This design was run with modified .lib files in place of the original ASAP7 PDK's. Gate delays, capacitances and power were changed (see the excerpt below), so these are not the results of the original ASAP7. The PDK's .lef, .gds and wire RC files are unchanged.

===== src/rtl/start_thermo_decoder.sv =====
// Start-channel thermometer decoder: edge detect, bubble fix,
// pipelined popcount and coarse-time pairing for the TDC readout.
module start_thermo_decoder #(
    parameter int NFF     = 176,
    parameter int FINEW   = 8,
    parameter int COARSEW = 16
) (
    input  logic               clk,
    input  logic               rst_n,
    input  logic [NFF-1:0]     therm_in,
    input  logic               arm,
    input  logic               out_ready,
    output logic               out_valid,
    output logic [FINEW-1:0]   fine_out,
    output logic [COARSEW-1:0] coarse_out,
    output logic               sat_err,
    output logic               armed
);

    localparam int LO = NFF / 2;
    localparam int HI = NFF - LO;
    localparam int HW = $clog2(HI + 1);

    typedef enum logic [1:0] {
        IDLE,
        ARMED,
        CONV,
        HOLD
    } state_t;

    state_t             state;
    logic [1:0]         cnt;
    logic [COARSEW-1:0] ctr;
    logic [COARSEW-1:0] coarse_q;
    logic               prev0;
    logic [NFF+1:0]     ext;
    logic [NFF-1:0]     corr;
    logic [NFF-1:0]     s1;
    logic [HW-1:0]      s2_lo;
    logic [HW-1:0]      s2_hi;
    logic [FINEW-1:0]   sum;
    logic               hit;

    function automatic logic [HW-1:0] popcnt(input logic [HI-1:0] v);
        logic [HW-1:0] n;
        n = '0;
        for (int i = 0; i < HI; i++) begin
            n = n + HW'(v[i]);
        end
        return n;
    endfunction

    // Pad below with 1 and above with 0 so the ends vote sensibly
    assign ext = {1'b0, therm_in, 1'b1};

    for (genvar i = 0; i < NFF; i++) begin : g_maj
        assign corr[i] = (ext[i] & ext[i+1]) |
                         (ext[i] & ext[i+2]) |
                         (ext[i+1] & ext[i+2]);
    end

    assign hit = (state == ARMED) && therm_in[0] && !prev0;
    assign sum = FINEW'(s2_lo) + FINEW'(s2_hi);

    // Free-running coarse time and bit-0 history for edge detection
    always_ff @(posedge clk or negedge rst_n) begin
        if (!rst_n) begin
            ctr   <= '0;
            prev0 <= 1'b0;
        end else begin
            ctr   <= ctr + COARSEW'(1);
            prev0 <= therm_in[0];
        end
    end

    // Capture stage and partial popcount stage
    always_ff @(posedge clk or negedge rst_n) begin
        if (!rst_n) begin
            s1       <= '0;
            coarse_q <= '0;
            s2_lo    <= '0;
            s2_hi    <= '0;
        end else begin
            if (hit) begin
                s1       <= corr;
                coarse_q <= ctr;
            end
            if (state == CONV) begin
                s2_lo <= popcnt(HI'(s1[LO-1:0]));
                s2_hi <= popcnt(s1[NFF-1:LO]);
            end
        end
    end

    // Measurement sequencing with registered outputs
    always_ff @(posedge clk or negedge rst_n) begin
        if (!rst_n) begin
            state      <= IDLE;
            cnt        <= '0;
            armed      <= 1'b0;
            out_valid  <= 1'b0;
            fine_out   <= '0;
            coarse_out <= '0;
            sat_err    <= 1'b0;
        end else begin
            unique case (state)
                IDLE: begin
                    if (arm) begin
                        state <= ARMED;
                        armed <= 1'b1;
                    end
                end
                ARMED: begin
                    if (hit) begin
                        state <= CONV;
                        cnt   <= 2'd1;
                        armed <= 1'b0;
                    end
                end
                CONV: begin
                    if (cnt == 2'd2) begin
                        state      <= HOLD;
                        cnt        <= '0;
                        out_valid  <= 1'b1;
                        fine_out   <= sum;
                        coarse_out <= coarse_q;
                        sat_err    <= (sum == FINEW'(NFF));
                    end else begin
                        cnt <= cnt + 2'd1;
                    end
                end
                HOLD: begin
                    if (out_ready) begin
                        state     <= IDLE;
                        out_valid <= 1'b0;
                    end
                end
                default: begin
                    state <= IDLE;
                end
            endcase
        end
    end

endmodule


===== config.mk =====
export PLATFORM = asap7
export DESIGN_NAME = start_thermo_decoder
export DESIGN_NICKNAME = d
export VERILOG_FILES = /design/src/rtl/start_thermo_decoder.sv
export SDC_FILE = /design/constraint.sdc
export NUM_CORES = 1
export LEC_CHECK = 0
export BC_NLDM_LIB_FILES = /design/modified/asap7sc7p5t_AO_RVT_FF_nldm_211120.lib /design/modified/asap7sc7p5t_INVBUF_RVT_FF_nldm_220122.lib /design/modified/asap7sc7p5t_OA_RVT_FF_nldm_211120.lib /design/modified/asap7sc7p5t_SIMPLE_RVT_FF_nldm_211120.lib /design/modified/asap7sc7p5t_SEQ_RVT_FF_nldm_220123.lib
export BUFFER_PORTS_ARGS = -buffer_cell BUFx2_ASAP7_75t_R
export CAP_MARGIN = 20
export CORE_MARGIN = 1.5
export CORE_UTILIZATION = 40
export CORNER = BC
export CTS_CLUSTER_SIZE = 8
export DETAILED_ROUTE_END_ITERATION = 10
export GPL_ROUTABILITY_DRIVEN = 0
export PLACE_DENSITY = 0.66
export SYNTH_ARGS = -nofsm -noshare
export SYNTH_HDL_FRONTEND = slang
export SYNTH_SLANG_ARGS = --single-unit

===== constraint.sdc =====
# times in ps, capacitances in fF
create_clock -name clk -period 960 [get_ports clk]
set_clock_uncertainty 20 [all_clocks]
set_input_delay 48 -clock clk [delete_from_list [all_inputs] [get_ports clk]]
set_output_delay 48 -clock clk [all_outputs]
set_load 2 [all_outputs]

===== asap7_excerpts/config.mk =====
# From asap7/config.mk (excerpt)
# The design's config.mk overrides what is set with ?=.
export DONT_USE_CELLS          = *x1p*_ASAP7* *xp*_ASAP7*
export DONT_USE_CELLS          += SDF* ICG*
export MIN_ROUTING_LAYER       ?= M2
export MIN_CLK_ROUTING_LAYER   ?= M4
export MAX_ROUTING_LAYER       ?= M7

===== asap7_excerpts/tech.lef =====
# From asap7/lef/asap7_tech_1x_201209.lef (excerpt)
LAYER M2
  TYPE ROUTING ;
  DIRECTION HORIZONTAL ;
  WIDTH 0.018 ;
  PITCH 0.045 0.036 ;
END M2
LAYER M3
  TYPE ROUTING ;
  DIRECTION VERTICAL ;
  PITCH 0.036 ;
  WIDTH 0.018 ;
END M3
LAYER M4
  TYPE ROUTING ;
  DIRECTION HORIZONTAL ;
  PITCH 0.048 ;
  WIDTH 0.024 ;
END M4
LAYER M5
  TYPE ROUTING ;
  DIRECTION VERTICAL ;
  PITCH 0.048 ;
  WIDTH 0.024 ;
END M5
LAYER M6
  TYPE ROUTING ;
  DIRECTION HORIZONTAL ;
  PITCH 0.064 ;
  WIDTH 0.032 ;
END M6
LAYER M7
  TYPE ROUTING ;
  DIRECTION VERTICAL ;
  PITCH 0.064 ;
  WIDTH 0.032 ;
  TYPE ROUTING ;
  DIRECTION VERTICAL ;
END M7
# From asap7/lef/asap7sc7p5t_28_R_1x_220121a.lef (excerpt)
SITE asap7sc7p5t
  CLASS CORE ;
  SIZE 0.054 BY 0.270 ;
END asap7sc7p5t

===== asap7_excerpts/setRC.tcl =====
# From asap7/setRC.tcl (excerpt)
# Resistance in kohm and capacitance in fF, per um of wire. Final timing uses extracted values instead.
set_layer_rc -layer M2 -resistance 4.62311E-02 -capacitance 1.84542E-01
set_layer_rc -layer M3 -resistance 3.63251E-02 -capacitance 1.53955E-01
set_layer_rc -layer M4 -resistance 2.03083E-02 -capacitance 1.89434E-01
set_layer_rc -layer M5 -resistance 1.93005E-02 -capacitance 1.71593E-01
set_layer_rc -layer M6 -resistance 1.18619E-02 -capacitance 1.76146E-01
set_layer_rc -layer M7 -resistance 1.25311E-02 -capacitance 1.47030E-01
set_wire_rc -signal -resistance 3.23151E-02 -capacitance 1.73323E-01
set_wire_rc -clock -resistance 5.13971E-02 -capacitance 1.44549E-01

===== asap7_excerpts/modified/cells.lib =====
/* modified .lib: these are not the original PDK's values */
/* Excerpt of the modified library that the flow read. Cells: for some kinds of gate, the type with
   the most total area after synthesis (run 1). Some cells of the worst setup path after layout (run
   1) are included. Some of that path's arcs have their delay table, with only the index points near
   the path's slews and loads. Where several tables fit an arc's edges, the slowest sets its delay;
   tables that set no delay on this path are left out. The other tables are samples, cut to their
   first index points. Units and nominal conditions, the same in each file, are given once. Other
   cells, attributes and tables are omitted. */
/* /design/modified/asap7sc7p5t_AO_RVT_FF_nldm_211120.lib (modified) */
library (asap7sc7p5t_AO_RVT_FF_nldm_211120) {
  delay_model : table_lookup;
  capacitive_load_unit (1,ff);
  leakage_power_unit : "1pW";
  time_unit : "1ps";
  voltage_unit : "1V";
  input_threshold_pct_fall : 50;
  input_threshold_pct_rise : 50;
  nom_voltage : 0.77;
  output_threshold_pct_fall : 50;
  output_threshold_pct_rise : 50;
  slew_lower_threshold_pct_fall : 10;
  slew_lower_threshold_pct_rise : 10;
  slew_upper_threshold_pct_fall : 90;
  slew_upper_threshold_pct_rise : 90;
  lu_table_template (delay_template_7x7_x1) {
    variable_1 : input_net_transition;
    variable_2 : total_output_net_capacitance;
  }
  cell (AO21x1_ASAP7_75t_R) {
    area : 0.08748;
    pin (Y) {
      direction : output;
      function : "(A1 * A2) + (B)";
      timing () {
        related_pin : "B";
        timing_sense : positive_unate;
        timing_type : combinational;
        when : "(!A1 * A2)";
        cell_fall (delay_template_7x7_x1) {
          index_1 ("5, 10");
          index_2 ("1.44, 2.88");
          values ( \
            "11.3315, 13.8345", \
            "12.0684, 14.564" \
          );
        }
      }
    }
    pin (A1) {
      direction : input;
      capacitance : 0.719209;
      rise_capacitance : 0.719209;
      fall_capacitance : 0.709453;
    }
    pin (A2) {
      direction : input;
      capacitance : 0.735641;
      rise_capacitance : 0.735641;
      fall_capacitance : 0.735441;
    }
    pin (B) {
      direction : input;
      capacitance : 0.735977;
      rise_capacitance : 0.727109;
      fall_capacitance : 0.735977;
    }
  }
  cell (AOI21x1_ASAP7_75t_R) {
    area : 0.11664;
    leakage_power () {
      value : 68.6737;
    }
    pin (Y) {
      direction : output;
      function : "(!A1 * !B) + (!A2 * !B)";
    }
    pin (A1) {
      direction : input;
      capacitance : 1.43816;
      rise_capacitance : 1.419;
      fall_capacitance : 1.43816;
    }
    pin (A2) {
      direction : input;
      capacitance : 1.26413;
      rise_capacitance : 1.26305;
      fall_capacitance : 1.26413;
    }
    pin (B) {
      direction : input;
      capacitance : 1.44028;
      rise_capacitance : 1.44028;
      fall_capacitance : 1.43739;
    }
  }
}
/* /design/modified/asap7sc7p5t_INVBUF_RVT_FF_nldm_220122.lib (modified) */
library (asap7sc7p5t_INVBUF_RVT_FF_nldm_211120) {
  lu_table_template (delay_template_7x7_x1) {
    variable_1 : input_net_transition;
    variable_2 : total_output_net_capacitance;
  }
  cell (BUFx2_ASAP7_75t_R) {
    area : 0.0729;
    leakage_power () {
      value : 61.7548;
    }
    pin (Y) {
      direction : output;
      function : "A";
      timing () {
        related_pin : "A";
        timing_sense : positive_unate;
        timing_type : combinational;
        cell_rise (delay_template_7x7_x1) {
          index_1 ("5, 10, 20");
          index_2 ("1.44, 2.88");
          values ( \
            "7.57147, 8.93602", \
            "8.48125, 9.84232", \
            "10.0935, 11.4461" \
          );
        }
      }
    }
    pin (A) {
      direction : input;
      capacitance : 0.634746;
      rise_capacitance : 0.634746;
      fall_capacitance : 0.634377;
    }
  }
  cell (INVx1_ASAP7_75t_R) {
    area : 0.04374;
    leakage_power () {
      value : 25.1145;
    }
    pin (Y) {
      direction : output;
      function : "!A";
      timing () {
        related_pin : "A";
        timing_sense : negative_unate;
        timing_type : combinational;
        cell_fall (delay_template_7x7_x1) {
          index_1 ("10, 20, 40, 80");
          index_2 ("1.44, 2.88");
          values ( \
            "4.92076, 7.04921", \
            "6.29932, 8.90252", \
            "8.07035, 11.5905", \
            "10.2455, 14.893" \
          );
        }
      }
    }
    pin (A) {
      direction : input;
      capacitance : 0.594833;
      rise_capacitance : 0.5948;
      fall_capacitance : 0.594833;
    }
  }
}
/* /design/modified/asap7sc7p5t_OA_RVT_FF_nldm_211120.lib (modified) */
library (asap7sc7p5t_OA_RVT_FF_nldm_211120) {
  lu_table_template (delay_template_7x7_x1) {
    variable_1 : input_net_transition;
    variable_2 : total_output_net_capacitance;
  }
  power_lut_template (power_template_7x7_x1) {
    variable_1 : input_transition_time;
    variable_2 : total_output_net_capacitance;
  }
  cell (OA211x2_ASAP7_75t_R) {
    area : 0.11664;
    pin (Y) {
      direction : output;
      function : "(A1 * B * C) + (A2 * B * C)";
      timing () {
        related_pin : "B";
        timing_sense : positive_unate;
        timing_type : combinational;
        when : "(A1 * A2 * C)";
        cell_fall (delay_template_7x7_x1) {
          index_1 ("5, 10");
          index_2 ("1.44, 2.88");
          values ( \
            "21.2238, 23.6133", \
            "22.5382, 24.925" \
          );
        }
      }
    }
    pin (A1) {
      direction : input;
      capacitance : 0.638576;
      rise_capacitance : 0.633234;
      fall_capacitance : 0.638576;
    }
    pin (A2) {
      direction : input;
      capacitance : 0.673094;
      rise_capacitance : 0.672679;
      fall_capacitance : 0.673094;
    }
    pin (B) {
      direction : input;
      capacitance : 0.51568;
      rise_capacitance : 0.51568;
      fall_capacitance : 0.507743;
    }
    pin (C) {
      direction : input;
      capacitance : 0.527768;
      rise_capacitance : 0.527768;
      fall_capacitance : 0.518188;
    }
  }
  cell (OA21x2_ASAP7_75t_R) {
    area : 0.10206;
    leakage_power () {
      value : 124.313;
    }
    pin (Y) {
      direction : output;
      function : "(A1 * B) + (A2 * B)";
      internal_power () {
        related_pin : "B";
        when : "(!A1 * A2)";
        rise_power (power_template_7x7_x1) {
          index_1 ("5, 10");
          index_2 ("1.44, 2.88");
          values ( \
            "0.327228, 0.342371", \
            "0.318336, 0.332475" \
          );
        }
      }
    }
    pin (A1) {
      direction : input;
      capacitance : 0.729661;
      rise_capacitance : 0.719942;
      fall_capacitance : 0.729661;
    }
    pin (A2) {
      direction : input;
      capacitance : 0.765218;
      rise_capacitance : 0.765218;
      fall_capacitance : 0.765137;
    }
    pin (B) {
      direction : input;
      capacitance : 0.750859;
      rise_capacitance : 0.750859;
      fall_capacitance : 0.742517;
    }
  }
}
/* /design/modified/asap7sc7p5t_SIMPLE_RVT_FF_nldm_211120.lib (modified) */
library (asap7sc7p5t_SIMPLE_RVT_FF_nldm_250407) {
  lu_table_template (delay_template_7x7) {
    variable_1 : input_net_transition;
    variable_2 : total_output_net_capacitance;
  }
  power_lut_template (power_template_7x7) {
    variable_1 : input_transition_time;
    variable_2 : total_output_net_capacitance;
  }
  cell (AND2x2_ASAP7_75t_R) {
    area : 0.08748;
    cell_leakage_power : 51.1781;
    leakage_power () {
      value : 51.1781;
    }
    pin (Y) {
      direction : output;
      function : "(A * B)";
      timing () {
        related_pin : "A";
        timing_sense : positive_unate;
        timing_type : combinational;
        cell_rise (delay_template_7x7) {
          index_1 ("5, 10");
          index_2 ("1.44, 2.88, 5.76");
          values ( \
            "13.6336, 15.9681, 19.9951", \
            "14.5436, 16.8759, 20.8976" \
          );
        }
      }
    }
    pin (A) {
      direction : input;
      capacitance : 0.644701;
      rise_capacitance : 0.644701;
      fall_capacitance : 0.631829;
    }
    pin (B) {
      direction : input;
      capacitance : 0.657793;
      rise_capacitance : 0.656798;
      fall_capacitance : 0.657793;
    }
  }
  cell (FAx1_ASAP7_75t_R) {
    area : 0.20412;
    cell_leakage_power : 138.159;
    leakage_power () {
      value : 138.159;
    }
    pin (CON) {
      direction : output;
      function : "(!A * !B) + (!A * !CI) + (!B * !CI)";
      internal_power () {
        related_pin : "CI";
        rise_power (power_template_7x7) {
          index_1 ("5, 10, 20");
          index_2 ("0.72, 1.44");
          values ( \
            "0.721659, 0.726629", \
            "0.711039, 0.718833", \
            "0.694328, 0.705696" \
          );
        }
      }
    }
    pin (SN) {
      direction : output;
      function : "(A * B * !CI) + (A * !B * CI) + (!A * B * CI) + (!A * !B * !CI)";
      timing () {
        related_pin : "CI";
        timing_sense : positive_unate;
        timing_type : combinational;
        when : "(!A * B)";
        cell_fall (delay_template_7x7) {
          index_1 ("20, 40, 80, 160");
          index_2 ("1.44, 2.88, 5.76");
          values ( \
            "40.999, 59.6972, 96.6217", \
            "46.9728, 66.0658, 103.153", \
            "56.5226, 77.6859, 116.15", \
            "69.9089, 94.8414, 138.633" \
          );
        }
      }
    }
    pin (A) {
      direction : input;
      capacitance : 2.12501;
      rise_capacitance : 2.12501;
      fall_capacitance : 2.12306;
    }
    pin (B) {
      direction : input;
      capacitance : 2.33166;
      rise_capacitance : 2.32826;
      fall_capacitance : 2.33166;
    }
    pin (CI) {
      direction : input;
      capacitance : 1.71734;
      rise_capacitance : 1.715;
      fall_capacitance : 1.71734;
    }
  }
  cell (NAND2x1_ASAP7_75t_R) {
    area : 0.08748;
    cell_leakage_power : 34.3207;
    leakage_power () {
      value : 34.3207;
    }
    pin (Y) {
      direction : output;
      function : "(!A) + (!B)";
      timing () {
        related_pin : "A";
        timing_sense : negative_unate;
        timing_type : combinational;
        cell_rise (delay_template_7x7) {
          index_1 ("5, 10");
          index_2 ("0.72, 1.44, 2.88");
          values ( \
            "6.97945, 8.78148, 12.2844", \
            "8.45458, 10.2674, 13.7941" \
          );
        }
      }
    }
    pin (A) {
      direction : input;
      capacitance : 1.01424;
      rise_capacitance : 1.01424;
      fall_capacitance : 0.982591;
    }
    pin (B) {
      direction : input;
      capacitance : 1.01572;
      rise_capacitance : 1.0142;
      fall_capacitance : 1.01572;
    }
  }
  cell (NOR2x1_ASAP7_75t_R) {
    area : 0.08748;
    cell_leakage_power : 31.1936;
    leakage_power () {
      value : 31.1936;
    }
    pin (Y) {
      direction : output;
      function : "(!A * !B)";
      timing () {
        related_pin : "B";
        timing_sense : negative_unate;
        timing_type : combinational;
        cell_rise (delay_template_7x7) {
          index_1 ("40, 80");
          index_2 ("1.44, 2.88, 5.76");
          values ( \
            "14.3505, 19.8902, 28.5856", \
            "18.3628, 25.6761, 37.0904" \
          );
        }
      }
    }
    pin (A) {
      direction : input;
      capacitance : 1.19838;
      rise_capacitance : 1.15803;
      fall_capacitance : 1.19838;
    }
    pin (B) {
      direction : input;
      capacitance : 1.21461;
      rise_capacitance : 1.21461;
      fall_capacitance : 1.21245;
    }
  }
  cell (OR2x2_ASAP7_75t_R) {
    area : 0.08748;
    cell_leakage_power : 54.4675;
    leakage_power () {
      value : 54.4675;
    }
    pin (Y) {
      direction : output;
      function : "(A) + (B)";
    }
    pin (A) {
      direction : input;
      capacitance : 0.648754;
      rise_capacitance : 0.634507;
      fall_capacitance : 0.648754;
    }
    pin (B) {
      direction : input;
      capacitance : 0.646407;
      rise_capacitance : 0.646407;
      fall_capacitance : 0.645762;
    }
  }
  cell (OR3x1_ASAP7_75t_R) {
    area : 0.08748;
    pin (Y) {
      direction : output;
      function : "(A) + (B) + (C)";
      timing () {
        related_pin : "C";
        timing_sense : positive_unate;
        timing_type : combinational;
        cell_fall (delay_template_7x7) {
          index_1 ("10, 20, 40");
          index_2 ("1.44, 2.88, 5.76");
          values ( \
            "22.7346, 26.9077, 34.1464", \
            "24.3917, 28.5667, 35.8117", \
            "26.9744, 31.2699, 38.6174" \
          );
        }
      }
    }
    pin (A) {
      direction : input;
      capacitance : 0.738675;
      rise_capacitance : 0.738675;
      fall_capacitance : 0.737288;
    }
    pin (B) {
      direction : input;
      capacitance : 0.692901;
      rise_capacitance : 0.67965;
      fall_capacitance : 0.692901;
    }
    pin (C) {
      direction : input;
      capacitance : 0.730283;
      rise_capacitance : 0.715474;
      fall_capacitance : 0.730283;
    }
  }
  cell (TIEHIx1_ASAP7_75t_R) {
    area : 0.04374;
    cell_leakage_power : 0.735119;
    leakage_power () {
      value : 0.735119;
    }
    pin (H) {
      direction : output;
      function : "1";
    }
  }
  cell (XOR2x2_ASAP7_75t_R) {
    area : 0.16038;
    cell_leakage_power : 140.371;
    leakage_power () {
      value : 140.371;
    }
    pin (Y) {
      direction : output;
      function : "(A * !B) + (!A * B)";
      timing () {
        related_pin : "A";
        timing_sense : non_unate;
        timing_type : combinational;
        cell_rise (delay_template_7x7) {
          index_1 ("5, 10");
          index_2 ("1.44, 2.88, 5.76");
          values ( \
            "16.1949, 18.0074, 21.0928", \
            "17.2236, 19.039, 22.1238" \
          );
        }
      }
    }
    pin (A) {
      direction : input;
      capacitance : 0.975909;
      rise_capacitance : 0.900345;
      fall_capacitance : 0.975909;
    }
    pin (B) {
      direction : input;
      capacitance : 1.06011;
      rise_capacitance : 1.06011;
      fall_capacitance : 1.0537;
    }
  }
}
/* /design/modified/asap7sc7p5t_SEQ_RVT_FF_nldm_220123.lib (modified) */
library (asap7sc7p5t_SEQ_RVT_FF_nldm_220123) {
  lu_table_template (delay_template_7x7) {
    variable_1 : input_net_transition;
    variable_2 : total_output_net_capacitance;
  }
  power_lut_template (passive_power_template_7x1) {
    variable_1 : input_transition_time;
  }
  cell (DFFASRHQNx1_ASAP7_75t_R) {
    area : 0.37908;
    leakage_power () {
      value : 102.962;
    }
    pin (QN) {
      direction : output;
      function : "IQN";
      timing () {
        related_pin : "CLK";
        timing_sense : non_unate;
        timing_type : rising_edge;
        cell_fall (delay_template_7x7) {
          index_1 ("5, 10");
          index_2 ("1.44, 2.88, 5.76");
          values ( \
            "24.2644, 28.054, 33.8339", \
            "25.1867, 28.9767, 34.7549" \
          );
        }
      }
    }
    pin (CLK) {
      direction : input;
      capacitance : 0.477994;
      rise_capacitance : 0.477994;
      fall_capacitance : 0.47781;
      internal_power () {
        when : "(!D * !RESETN * !SETN * !QN)";
        rise_power (passive_power_template_7x1) {
          index_1 ("5, 10");
          values ( \
            "0.4014, 0.395592" \
          );
        }
      }
    }
    pin (D) {
      direction : input;
      capacitance : 0.592258;
      rise_capacitance : 0.592258;
      fall_capacitance : 0.589485;
    }
    pin (RESETN) {
      direction : input;
      capacitance : 0.762764;
      rise_capacitance : 0.762764;
      fall_capacitance : 0.760288;
    }
    pin (SETN) {
      direction : input;
      capacitance : 1.10624;
      rise_capacitance : 1.104;
      fall_capacitance : 1.10624;
    }
    ff (IQN,IQNN) {
      clear : "!SETN";
      clocked_on : "CLK";
      next_state : "!D";
      preset : "!RESETN";
    }
  }
}

Results with the modified .lib:
# Word-level counts from Yosys, hierarchy flattened
# Index checks and enable logic that the tools add are counted.
[word_totals]
output_inout_bits = 27
inputBits = 180
ff_bits = 254
[classes]
n_mux = 14
n_eq_ne = 9
addsub = 177
reduce_logical = 12
bitwise_logic = 699
[ops]
columns = ["op", "n"]
rows = [
  ["$add 7x1->7", 162],
  ["$or 1x1->1", 350],
  ["$and 1x1->1", 349],
  ["$add 16x1->16 const B", 1],
  ["$add 6x1->7", 2],
  ["$add 5x1->6", 2],
  ["$mux 2", 6],
  ["$add 4x1->5", 2],
  ["$add 3x1->4", 2],
  ["$add 7x7->8", 1],
  ["$eq 8x8->1 const B", 1],
  ["$pmux 2 s4", 1],
  ["$add 2x1->3", 2],
  ["$eq 2x2->1 const B", 3],
  ["$ne 2x2->1 const B", 3],
  ["$reduce_and 3->1", 2],
  ["$reduce_bool 2->1", 3],
  ["$add 1x1->2", 2],
  ["$mux 1", 4],
  ["$pmux 1 s2", 2],
  ["$pmux 2 s2", 1],
  ["$reduce_and 2->1", 2],
  ["$reduce_and 4->1", 1],
  ["$add 2x1->2 const B", 1],
  ["5 further kinds", 6],
]

# Depth between registers and ports, before layout
# Gate-level depths: netlist (run 1).
[depth]
ltp_word = 87
mapped_depth = 25

# Worst setup path before layout (run 1)
# Ideal clock, no wire load.
[synth_path]
path_type = "register -> register"
from = "register s1[123]"
to = "register s2_hi[6]"
path_slack_ps = 305.3
arrival_time_ps = 625.9
n_path_buf = 0
path_stages_with_launch = 23
required_time_ps = 931.2
synth_period_minus_slack_ps = 654.7
path_cell_list = "DFFASRHQNx1 INVx1 FAx1 FAx1 FAx1 FAx1 INVx1 FAx1 INVx1 FAx1 INVx1 FAx1 INVx1 FAx1 FAx1 NOR2x1 FAx1 MAJx2 AO21x1 OR3x1 AO32x1 OA211x2 AOI21x1"
[synth_via]
elab_chain_cells = 53
[synth_lines]
columns = ["element", "line", "rtl"]
rows = [
  ["start, declared", "38", "logic [NFF-1:0] s1;"],
  ["start signal, assigned", "85", "s1 <= corr;"],
  ["$add 7x1->7 (53 in series)", "48", "n = n + HW'(v[i]);"],
  ["end signal, assigned", "90", "s2_hi <= popcnt(s1[NFF-1:LO]);"],
  ["end, declared", "40", "logic [HW-1:0] s2_hi;"],
]
# No other way between the ends.
# A chain may end at the register's enable or synchronous reset.

# Final worst setup path (run 1)
[layout_path]
from = "register s1[155]"
to = "register s2_hi[6]"
[layout_via]
elab_chain_cells = 21
[layout_lines]
columns = ["element", "line"]
rows = [
  ["$add 7x1->7 (21 in series)", "48"],
]
# No other way between the ends.

# The excerpt's cells in the synthesized netlist (run 1)
[synth_cell_usage]
columns = ["cell_type", "n", "total_area_um2"]
rows = [
  ["DFFASRHQNx1", 254, 96.286],
  ["FAx1", 154, 31.434],
  ["OA21x2", 205, 20.922],
  ["NAND2x1", 155, 13.559],
  ["INVx1", 262, 11.460],
  ["OR2x2", 62, 5.424],
  ["XOR2x2", 32, 5.132],
  ["BUFx2", 52, 3.791],
  ["AND2x2", 36, 3.149],
  ["AOI21x1", 20, 2.333],
  ["AO21x1", 22, 1.925],
  ["NOR2x1", 15, 1.312],
  ["OR3x1", 14, 1.225],
  ["OA211x2", 5, 0.583],
  ["TIEHIx1", 1, 0.044],
  ["other types (18)", 248, 32.907],
  ["total", 1537, 231.487],
]

# Slew, load and delay along the final worst setup path (run 1)
# Loads are pin plus wire capacitance. Wire resistance can move a delay away from a plain table lookup.
[layout_path_start]
path_type = "register -> register"
launch_clk_at_ps = 41.9
[layout_arcs]
columns = ["cell_type", "arc", "edges", "wire_delay_in_ps", "input_slew_ps", "fanout", "output_load_fF", "arc_delay_ps"]
rows = [
  ["DFFASRHQNx1", "CLK->QN", "rise->fall", 0.0, 4.2, 2, 3.73, 29.5],
  ["FAx1", "B->CON", "fall->rise", 0.2, 19.3, 2, 2.45, 29.1],
  ["FAx1", "CON->SN", "rise->fall", 0.0, 44.2, 1, 1.95, 21.2],
  ["FAx1", "CI->SN", "fall->fall", 0.2, 43.9, 1, 2.00, 54.9],
  ["FAx1", "CI->CON", "fall->rise", 0.3, 46.4, 1, 2.50, 36.3],
  ["FAx1", "CON->SN", "rise->fall", 0.0, 50.8, 1, 0.69, 15.0],
  ["INVx1", "A->Y", "fall->rise", 0.1, 27.1, 1, 3.55, 11.9],
  ["FAx1", "B->SN", "rise->fall", 1.0, 17.6, 1, 2.26, 49.8],
  ["FAx1", "CI->SN", "fall->fall", 0.4, 50.3, 1, 2.06, 57.4],
  ["FAx1", "CI->CON", "fall->rise", 0.3, 47.9, 1, 2.42, 36.2],
  ["FAx1", "CON->SN", "rise->fall", 0.0, 50.3, 1, 0.72, 15.1],
  ["INVx1", "A->Y", "fall->rise", 0.0, 27.8, 1, 2.37, 10.1],
  ["(+2 left out)", "-", "-", "-", "-", "-", "-", "-"],
  ["INVx1", "A->Y", "rise->fall", 0.1, 30.4, 1, 2.12, 8.5],
  ["FAx1", "CI->CON", "fall->rise", 0.3, 11.3, 1, 2.57, 25.8],
  ["FAx1", "CON->SN", "rise->fall", 0.0, 45.6, 1, 2.04, 21.8],
  ["FAx1", "CI->SN", "fall->fall", 0.2, 45.5, 3, 3.66, 77.1],
  ["NOR2x1", "B->Y", "fall->rise", 0.3, 78.3, 1, 2.30, 22.4],
  ["FAx1", "A->CON", "rise->fall", 0.2, 30.0, 2, 1.98, 21.9],
  ["MAJx2", "A->Y", "fall->fall", 0.1, 31.1, 1, 0.88, 25.9],
  ["AO21x1", "B->Y", "fall->fall", 0.1, 9.0, 3, 2.73, 14.0],
  ["OR3x1", "C->Y", "fall->fall", 0.3, 12.3, 3, 2.20, 25.2],
  ["AO32x1", "A2->Y", "fall->fall", 0.2, 18.1, 1, 0.61, 15.1],
  ["OA211x2", "B->Y", "fall->fall", 0.0, 5.3, 1, 1.46, 21.3],
  ["AOI21x1", "B->Y", "fall->rise", 0.1, 9.4, 1, 0.67, 5.8],
]
[layout_path_end]
arrival_time_ps = 738.1
required_time_ps = 971.4
path_slack_ps = 233.3

Results with the modified .lib:
==> results of run 1 <==
-- layer usage --
metal | part of all wire [%] | up-vias | routed length (µm) | track usage, %
M1 | - | 5180 | - | -
M2 | 37 | 8572 | 1739 | 18.00
M3 | 48 | 746 | 2242 | 15.15
M4 | 8.8 | 193 | 410 | 2.338
M5 | 6.1 | 0 | 285 | 3.013
M6 | 0 | 0 | 0 | 0
M7 | 0 | - | 0 | 0
-- per-stage QoR --
stage	std cells	setup slack, ps
after floorplan	1790	305.3
after global placement	2126	271.2
after detailed placement	2127	245.9
after CTS	2174	241.4
after global routing	2174	217.9
final	2174	233.3
-- final cells by class --
type | count | area share (%)
Multi-Input combinational cell | 968 | 43.91
Sequential cell | 254 | 35.24
Timing Repair Buffer | 219 | 6.014
Inverter | 262 | 4.194
Clock buffer | 38 | 4.141
Tie cell | 254 | 4.066
Tap cell | 176 | 1.878
Clock inverter | 3 | 0.5550
-- timing repair --
item,CTS,global route
gates resized for setup,0,0
setup endpoints to repair,0,0
endpoints found under the hold margin,15,0
hold buffers,6,0
-- cells by family after synthesis --
family | count (synthesis) | synth area share, %
XOR/XNOR | 57 | 3.955
other | 1 | 0.01890
adder cells (fa/ha/maj) | 333 | 23.73
buffers and inverters | 314 | 6.588
AO/OA/AOI/OAI | 272 | 12.41
AND/OR/NAND/NOR | 306 | 11.70
flip-flops | 254 | 41.59
-- sequential cells by signal (all words and copies together) (netlist names) --
register / cells
sat_err: 1
s2_hi: 7
fine_out: 8
s2_lo: 7
coarse_out: 16
ctr: 16
state: 2
out_valid: 1
cnt: 2
prev0: 1
s1: 176
coarse_q: 16
armed: 1
-- synth_stat cells, drive strengths merged, types with 17 or more instances --
cell,count
AND2,37
AO21,22
AOI21,20
BUF,52
DFFASRHQN,254
FA,154
INV,262
MAJ,179
NAND2,155
OA21,205
OR2,63
OR3,17
XNOR2,25
XOR2,32
-- worst paths after layout --
check / endpoint / slack (ps)
worst min-delay path: s1[147] / 0.1
min in group clk: s1[0] / 4
worst max-delay path: s2_hi[6] / 233
max in group asynchronous: coarse_out[1] / 787
worst min register to register: s1[0] / 4
worst max register to register: s2_hi[6] / 233
-- cell usage in the layout (no fill, tap or decap), types with 3 or more instances in the layout --
cell / count
INVx1: 262
DFFASRHQNx1: 254
TIEHIx1: 254
BUFx2: 211
OA21x2: 205
MAJx2: 179
NAND2x1: 155
FAx1: 154
OR2x2: 62
AND2x2: 36
BUFx16f: 33
XOR2x2: 32
XNOR2x2: 24
AO21x1: 22
AOI21x1: 20
NOR2x1: 15
OR3x1: 13
AND3x1: 11
OAI21x1: 9
BUFx8: 6
OA211x2: 5
AOI211x1: 5
BUFx3: 5
OR4x1: 3
-- worst reg2reg max path, stage delays in order (launching register included) --
cell         delay, ps
DFFASRHQNx1         30
FAx1                50
FAx1                55
FAx1                52
INVx1               12
FAx1                51
FAx1                58
FAx1                52
INVx1               10
FAx1                40
INVx1                9
FAx1                48
FAx1                77
NOR2x1              23
FAx1                22
MAJx2               26
AO21x1              14
OR3x1               26
AO32x1              15
OA211x2             21
AOI21x1              6
==> impl_metrics.tcl, run 1 <==
set metrics [dict create \
    outcome "complete, no violations" \
    post_synth_num_cell_types 33 \
    synthFlopType "DFFASRHQNx1" \
    crit_path_start "s1[155]" \
    grt_util_all_layers_pct 7.816 \
    cts_tree "done" \
    design.portCount 207 \
    floorplan.die.height_um 27.06 \
    syn-cell-area_um2 231.5 \
    cts-root-buf "BUFx8" \
    hold_path.class "in -> async" \
    drt_pre_antenna_iters 4 \
    cp_top_family "adder cells" \
    num-nets-final 2330 \
    placed_cell_area_um2 259.9 \
    grt_start_max_net_pins 129 \
    worstPathMaxFanout 3 \
    cp.buffers_inverters 3 \
    initial_core_util_pct 40.54 \
    number_of_cells_produced_by_synthesis 1537 \
    worstMarginPinSlew_ps 191.4 \
    sequential_cell_area_um2 96.29 \
    post-route-drc-count 0 \
    via_count_of_the_first_global_routing_pass 14280 \
    fin_crit_ps 726.7 \
    timing.final.setup_violations 0 \
    timing_max_transition_violations_final 0 \
    yosysTopAreaCellShare_pct 41.59 \
    crit_path_end_kind "flip-flop" \
    buffer_ports.inserted 206 \
    hold_ws_ps 0.1315 \
    nFillCells 2920 \
    final_core_utilization_pct 47.85 \
    rows 88 \
    aggregate_routed_wire_length_um 4678 \
    multi_input_comb_area_um2 120.0 \
    netlist.top_cell.by_area "DFFASRHQNx1" \
    dr_total_vias 14690 \
    crit_arrival_ps 738 \
    final_min_period_over_clock_period_pct 75.70 \
    crit-reg2reg-launch "s1[155]" \
    route.detailed.vias_per_inst 6.758 \
    die_area_um2 732.0 \
    post_cts_setup_buffer_count 0 \
    cts.clk_slew.worst_paths_ps 4 \
    max_cap_viol_count 0 \
    synth.yosys.warnings 1 \
    max_slew_margin_pct 40.18 \
    hpwl_um 3666 \
    totalNegativeSetupSlack_ps 0 \
    critical-path-top-cell-by-count "FAx1" \
    iteration_0_drc_markers 317 \
    ctsHtreeMaxLevel 2 \
    timing.fmax_mhz 1376 \
    rsz0062_at_grt "no" \
    areaGrowthSynthToFinish_pct 18.03 \
    global_route_wire_length_before_repair_um 7426 \
    critical-path-slowest-cell "FAx1" \
    antenna_cells_inserted 0 \
    number_of_failing_hold_endpoints_at_the_final_stage 0 \
    number_of_clock_sinks 254 \
    worst_ep_required_time_ps 971 \
    cts_inserted_buffers 37 \
    chipWidth_um 27.06 \
    synthArstFlopShare_pct 100.0 \
    drt.antenna.violating_nets 0 \
    critical_path.cell_chain "FAx1, FAx1, FAx1, INVx1, FAx1, FAx1, FAx1, INVx1, FAx1, INVx1, FAx1, FAx1, NOR2x1, FAx1, MAJx2, AO21x1, OR3x1, AO32x1, OA211x2, AOI21x1" \
    critical-path-max-stage-delay_ps 77 \
    yosysSeqAreaShare_pct 41.59 \
    global_route.overflow_total 0 \
    synth.area.top_cells "DFFASRHQNx1 (42%), FAx1 (14%), MAJx2 (10%)" \
    crit_path_start_kind "flip-flop" \
    final_cell_area_um2 273.2 \
    timing.setup.critical_path_class "reg -> reg" \
    synth.ff_latch_count 254 \
    cts-root-to-sink-buffers 3 \
    synthesis.area_per_instance_um2 0.1506 \
    worst-path-stages 20 \
    detail_route.wl_per_cell_um 2.152 \
    clock_latency_ps 43 \
    drive_above_1_share_pct 40.84 \
    core_region_area_um2 571.0 \
    timing.reg2reg.worst_path_depth 20 \
]
Power of run 1 is not shown: default switching activity piles up to over one toggle a cycle in this logic, so the estimate is an artifact.
==> run 2, diff against run 1 <==
PLACE_DENSITY = 0.68   (was 0.66)
clock period = 610 ps   (was 960 ps; I/O delays follow)
Results with the modified .lib:
==> run 2 against run 1 <==
Net effect: the run now ends with slew limit, setup timing unresolved; worst hold slack gained 0.64 ps; cell count grew 9.2%; die area unchanged; non-clock buffer count increased by 200; first-iteration DRC count up 5.4%; global-route usage grew 0.24 points; count of clock-buffer cells in the layout rose by 2; critical path type unchanged; critical endpoint unchanged; largest cell class unchanged.
==> impl_metrics.tcl, run 2 (synthesis gave the netlist of run 1 again) <==
set metrics [dict create \
    grt_util_all_layers_pct 8.054 \
    design.portCount 207 \
    ctsHtreeMaxLevel 2 \
    top_library_cells_by_usage_in_the_layout_fill_and_taps_aside "BUFx2 (306), INVx1 (256), DFFASRHQNx1 (254), TIEHIx1 (254), OA21x2 (205)" \
    cts-root-buf "BUFx8" \
    timing_max_transition_violations_final 24 \
    number_of_failing_hold_endpoints_at_the_final_stage 0 \
    final_min_period_over_clock_period_pct 102.8 \
    setup_slack_ps -16.99 \
    grt_start_max_net_pins 134 \
    global_route_wire_length_before_repair_um 7690 \
    antenna_cells_inserted 0 \
    critical_path.endpoint "s2_hi[6]" \
    crit-reg2reg-launch "s1[153]" \
    setup.reg_to_reg.worst_slack_ps -17 \
    crit_path_start_kind "flip-flop" \
    chipWidth_um 27.06 \
    buffer_ports.inserted 206 \
    hpwl_um 3603 \
    timing.reg2reg.worst_path_depth 24 \
    die_area_um2 732.0 \
    drive_above_1_share_pct 46.72 \
    worstMarginPinSlew_ps 331.5 \
    detailroute.wirelength.m3_um 2367 \
    initial_core_util_pct 40.54 \
    timing.final.setup_violations 3 \
    max_cap_viol_count 0 \
    worstPathMaxFanout 3 \
    crit_path_end_kind "flip-flop" \
    failed_checks "slew limit, setup timing" \
    detail_route.wl_per_cell_um 2.029 \
    route.m4.wl_um 419 \
    worst_ep_required_time_ps 620 \
    core_region_area_um2 571.0 \
    timing.fmax_mhz 1595 \
    rows 88 \
    floorplan.die.height_um 27.06 \
    drt.antenna.violating_nets 0 \
    crit_arrival_ps 637 \
    wl_m2_um 1761 \
    final_core_utilization_pct 50.61 \
    dr_total_vias 15530 \
    outcome "finished with violations" \
    crit_path_start "s1[153]" \
    largest_register "s1" \
    areaGrowthSynthToFinish_pct 24.82 \
    cts_inserted_buffers 37 \
    cts.clk_slew.worst_paths_ps 5 \
    global_route.overflow_total 0 \
    number_of_clock_sinks 254 \
    max_slew_margin_pct -3.608 \
    cts-root-to-sink-buffers 3 \
    highest_layer "M6" \
    cts_tree "done" \
    num-nets-final 2530 \
    rsz0062_at_grt "yes" \
    hold_path.class "in -> async" \
    layout_commonest_cell "BUFx2" \
    totalNegativeSetupSlack_ps -34.17 \
    via_count_of_the_first_global_routing_pass 15190 \
    timing.setup.critical_path_class "reg -> reg" \
    rr_endpoint "s2_hi[6]" \
    largest_reg_flops 176 \
    drt_pre_antenna_iters 4 \
    aggregate_routed_wire_length_um 4818 \
    iteration_0_drc_markers 334 \
    post-route-drc-count 0 \
    route.detailed.vias_per_inst 6.540 \
    clock_latency_ps 42 \
    fin_crit_ps 627.0 \
]
[run 2: what timing repair did]
item                                    4_1_cts  5_1_grt
pin swaps                                    32       13
hold endpoints to repair                    117        0
resized for setup                             6        2
endpoints found under the setup margin        5        6
hold buffers                                101        0
setup buffers                                15        9
cloned                                        0        0
[run 2: worst max-delay path, stage by stage, from the launching register on]
cell	delay [ps]
DFFASRHQNx1	29
FAx1	49
FAx1	39
BUFx3	12
FAx1	40
INVx1	9
FAx1	53
FAx1	40
BUFx3	12
FAx1	38
INVx1	8
FAx1	36
INVx1	8
FAx1	37
BUFx3	11
FAx1	35
BUFx3	11
NOR2x2	7
FAx1	19
MAJx2	25
AO21x2	13
OR3x1	23
AO32x1	15
OA211x2	21
AOI21x1	6
[run 2: how the worst min path moves through the flow]
| stage | endpoint | cells after the start |
|---|---|---|
| 6_report | s1[94] | 5 |
| 3_5_place_dp | ctr[15] | 1 |
| 5_1_grt | s1[51] | 3 |
| 2_1_floorplan | armed | 0 |
| 3_3_place_gp | s2_hi[6] | 1 |
| 4_1_cts | s1[51] | 3 |
[run 2: layout make-up]
cell class,count,area [µm²]
fill,2827,282.0
multi-input combinational,968,120.1
sequential,254,96.29
timing repair buffer,419,32.43
clock buffer,40,11.96
inverter,262,11.55
tie,254,11.11
tap,176,5.132
clock inverter,1,0.3499
[run 2: per-stage QoR]
step / hold WS, ps / area, µm² / instances / worst slack [ps]
CTS: 0.03426 / 288.1 / 2365 / -18.57
detailed placement: 3.729 / 266.9 / 2208 / -31.83
global route: 0.3756 / 288.9 / 2374 / -50.08
finish: 0.7725 / 288.9 / 2374 / -16.99
floorplan: 0.3579 / 242.6 / 1790 / -43.62
global placement: 3.566 / 266.9 / 2208 / -26.15
[run 2: layer usage]
layer,GRT usage [%],vias to the layer above
M1,-,5576
M2,18.54,8953
M7,0,-
M6,0,0
M3,15.94,810
M5,2.823,2
M4,2.265,185
Power of run 2 is left out for the same reason.
==> run 3, diff against run 2 <==
--- a/config.mk
+++ b/config.mk
@@ -15,5 +15,7 @@
 export DETAILED_ROUTE_END_ITERATION = 10
 export GPL_ROUTABILITY_DRIVEN = 0
+export GPL_TIMING_DRIVEN = 0
 export PLACE_DENSITY = 0.68
+export SKIP_CTS_REPAIR_TIMING = 1
 export SYNTH_ARGS = -nofsm -noshare
 export SYNTH_HDL_FRONTEND = slang
==> constraint.sdc (replaced) <==
# times in ps, capacitances in fF
create_clock -name clk -period 610 [get_ports clk]
set_clock_uncertainty 20 [all_clocks]
set_input_delay 61 -clock clk [delete_from_list [all_inputs] [get_ports clk]]
set_output_delay 61 -clock clk [all_outputs]
set_load 2 [all_outputs]
Results with the modified .lib:
==> run 3 against run 2 <==
Net effect: the flow finishes with violations (setup timing); worst hold slack improved by 3.0 ps; register-to-register slack got worse by 59 ps; count of clock-buffer cells in the layout unchanged; routed wire length rose by 2.1%; global-route usage rose by 0.15 points; largest cell class unchanged.
==> impl_metrics.tcl, run 3 (synthesis gave the netlist of run 1 again) <==
set metrics [dict create \
    outcome "finished with violations" \
    failed_checks "setup timing" \
    aggregate_routed_wire_length_um 4919 \
    crit_arrival_ps 696 \
    via_count_of_the_first_global_routing_pass 14450 \
    global_route.overflow_total 0 \
    design.portCount 207 \
    route.detailed.vias_per_inst 6.702 \
    cts_inserted_buffers 37 \
    rsz0062_at_grt "yes" \
    antenna_cells_inserted 0 \
    grt_util_all_layers_pct 8.204 \
    worstPathMaxFanout 3 \
    post-place-ws_ps -114.0 \
    cts-root-to-sink-buffers 3 \
    number_of_failing_hold_endpoints_at_the_final_stage 0 \
    chipWidth_um 27.06 \
    layout_commonest_cell "INVx1" \
    initial_core_util_pct 40.54 \
    areaGrowthSynthToFinish_pct 20.26 \
    worst_ep_required_time_ps 620 \
    hold_path.class "reg -> reg" \
    max_slew_margin_pct 49.90 \
    hpwl_um 3971 \
    ctsHtreeMaxLevel 2 \
    max_cap_viol_count 0 \
    clock_latency_ps 42 \
    critical-path-slowest-cell "FAx1" \
    timing.fmax_mhz 1458 \
    cts_tree "done" \
    grt_start_max_net_pins 60 \
    dpl.cell_count 2176 \
    route.m4.wl_um 499 \
    crit_path_end_kind "flip-flop" \
    drt.antenna.violating_nets 0 \
    wl_m2_um 1787 \
    nFillCells 2797 \
    post-route-drc-count 0 \
    worstMarginPinSlew_ps 160.3 \
    critical-path-max-stage-delay_ps 58 \
    fin_crit_ps 686.1 \
    buffer_ports.inserted 206 \
    die_area_um2 732.0 \
    crit_path_start_kind "flip-flop" \
    cts.clk_slew.worst_paths_ps 5 \
    final_cell_count_no_fill 2237 \
    dr_total_vias 14990 \
    global_route_wire_length_before_repair_um 7685 \
    hold_ws_ps 3.822 \
    cp_top_family "adder cells" \
    detail_route.wl_per_cell_um 2.199 \
    number_of_clock_sinks 254 \
    largest_register "s1" \
    cts-root-buf "BUFx8" \
    critical-path-top-cell-by-count "FAx1" \
    drive_above_1_share_pct 42.94 \
    num-nets-final 2393 \
    critical_path.cell_chain "FAx1, FAx1, FAx1, INVx1, FAx1, FAx1, FAx1, INVx1, FAx1, INVx1, FAx1, FAx1, BUFx3, NOR2x2, FAx1, MAJx2, AO21x2, OR3x1, AND2x2, XNOR2x2, OA21x2" \
    largest_reg_flops 176 \
    cp.buffers_inverters 4 \
    floorplan.die.height_um 27.06 \
    rows 88 \
    top_library_cells_by_usage_in_the_layout_fill_and_taps_aside "INVx1 (259), BUFx2 (257), DFFASRHQNx1 (254), TIEHIx1 (254), OA21x2 (205)" \
    timing.final.setup_violations 11 \
    final_min_period_over_clock_period_pct 112.5 \
    core_region_area_um2 571.0 \
    iteration_0_drc_markers 362 \
    drt_pre_antenna_iters 4 \
    setup_slack_ps -76.08 \
    timing_max_transition_violations_final 0 \
    timing.setup.critical_path_class "reg -> reg" \
    detailroute.wirelength.m3_um 2361 \
]
==> run 3: cell count changes in the layout (fill, tap and decap cells not counted) <==
cell / delta
AND4x1: +1
OR3x4: -1
INVx2: -3
OR3x1: +1
BUFx3: -90
INVx1: +3
AND4x2: -1
BUFx16f: +4
BUFx2: -49
BUFx6f: -2
==> run 3: layout make-up <==
| type | instances | area (µm²) | area share, % |
|---|---|---|---|
| flip-flops and latches | 254 | 96.29 | 34.59 |
| tie cells | 254 | 11.11 | 3.991 |
| well taps | 176 | 5.132 | 1.844 |
| clock buffers | 40 | 11.96 | 4.295 |
| repair buffers | 230 | 18.18 | 6.531 |
| clock inverters | 1 | 0.3499 | 0.1257 |
| plain buffers | 52 | 3.791 | 1.362 |
| multi-input cells | 968 | 120.1 | 43.13 |
| inverters | 262 | 11.50 | 4.132 |
==> run 3: worst paths after layout <==
check	to	slack, ps	from	cells past startpoint
max reg2reg	s2_hi[4]	-76	s1[155]	21
max	s2_hi[4]	-76	s1[155]	21
min	ctr[15]	4	ctr[15]	1
max in group asynchronous	coarse_out[0]	476	rst_n	3
min reg2reg	ctr[15]	4	ctr[15]	1
min in group asynchronous	s1[97]	8	rst_n	1
==> run 3: metrics by stage <==
step	TNS, ps	instance area (µm²)	util [%]
final	-489.5	278.4	48.76
after CTS	-882.9	276.4	48.40
after floorplan	-158.6	242.6	-
after global routing	-862.9	278.4	48.76
after global placement	-783.5	262.8	46.02
after detailed placement	-856.1	264.1	46.25
==> run 3: routing by layer <==
layer	global-route usage, %	share of wire (%)	vias up
M1	-	-	5299
M2	19.13	36	8670
M3	16.10	48	830
M4	2.259	10	194
M5	2.829	5.5	0
M6	0	0	0
M7	0	0	-
==> run 3: worst reg2reg max path, stage by stage, from the launching register on <==
cell,delay (ps)
DFFASRHQNx1,29
FAx1,48
FAx1,58
FAx1,54
INVx1,12
FAx1,52
FAx1,57
FAx1,49
INVx1,10
FAx1,38
INVx1,8
FAx1,49
FAx1,48
BUFx3,13
NOR2x2,8
FAx1,18
MAJx2,25
AO21x2,14
OR3x1,25
AND2x2,16
XNOR2x2,14
OA21x2,12
Power of run 3 is left out for the same reason.
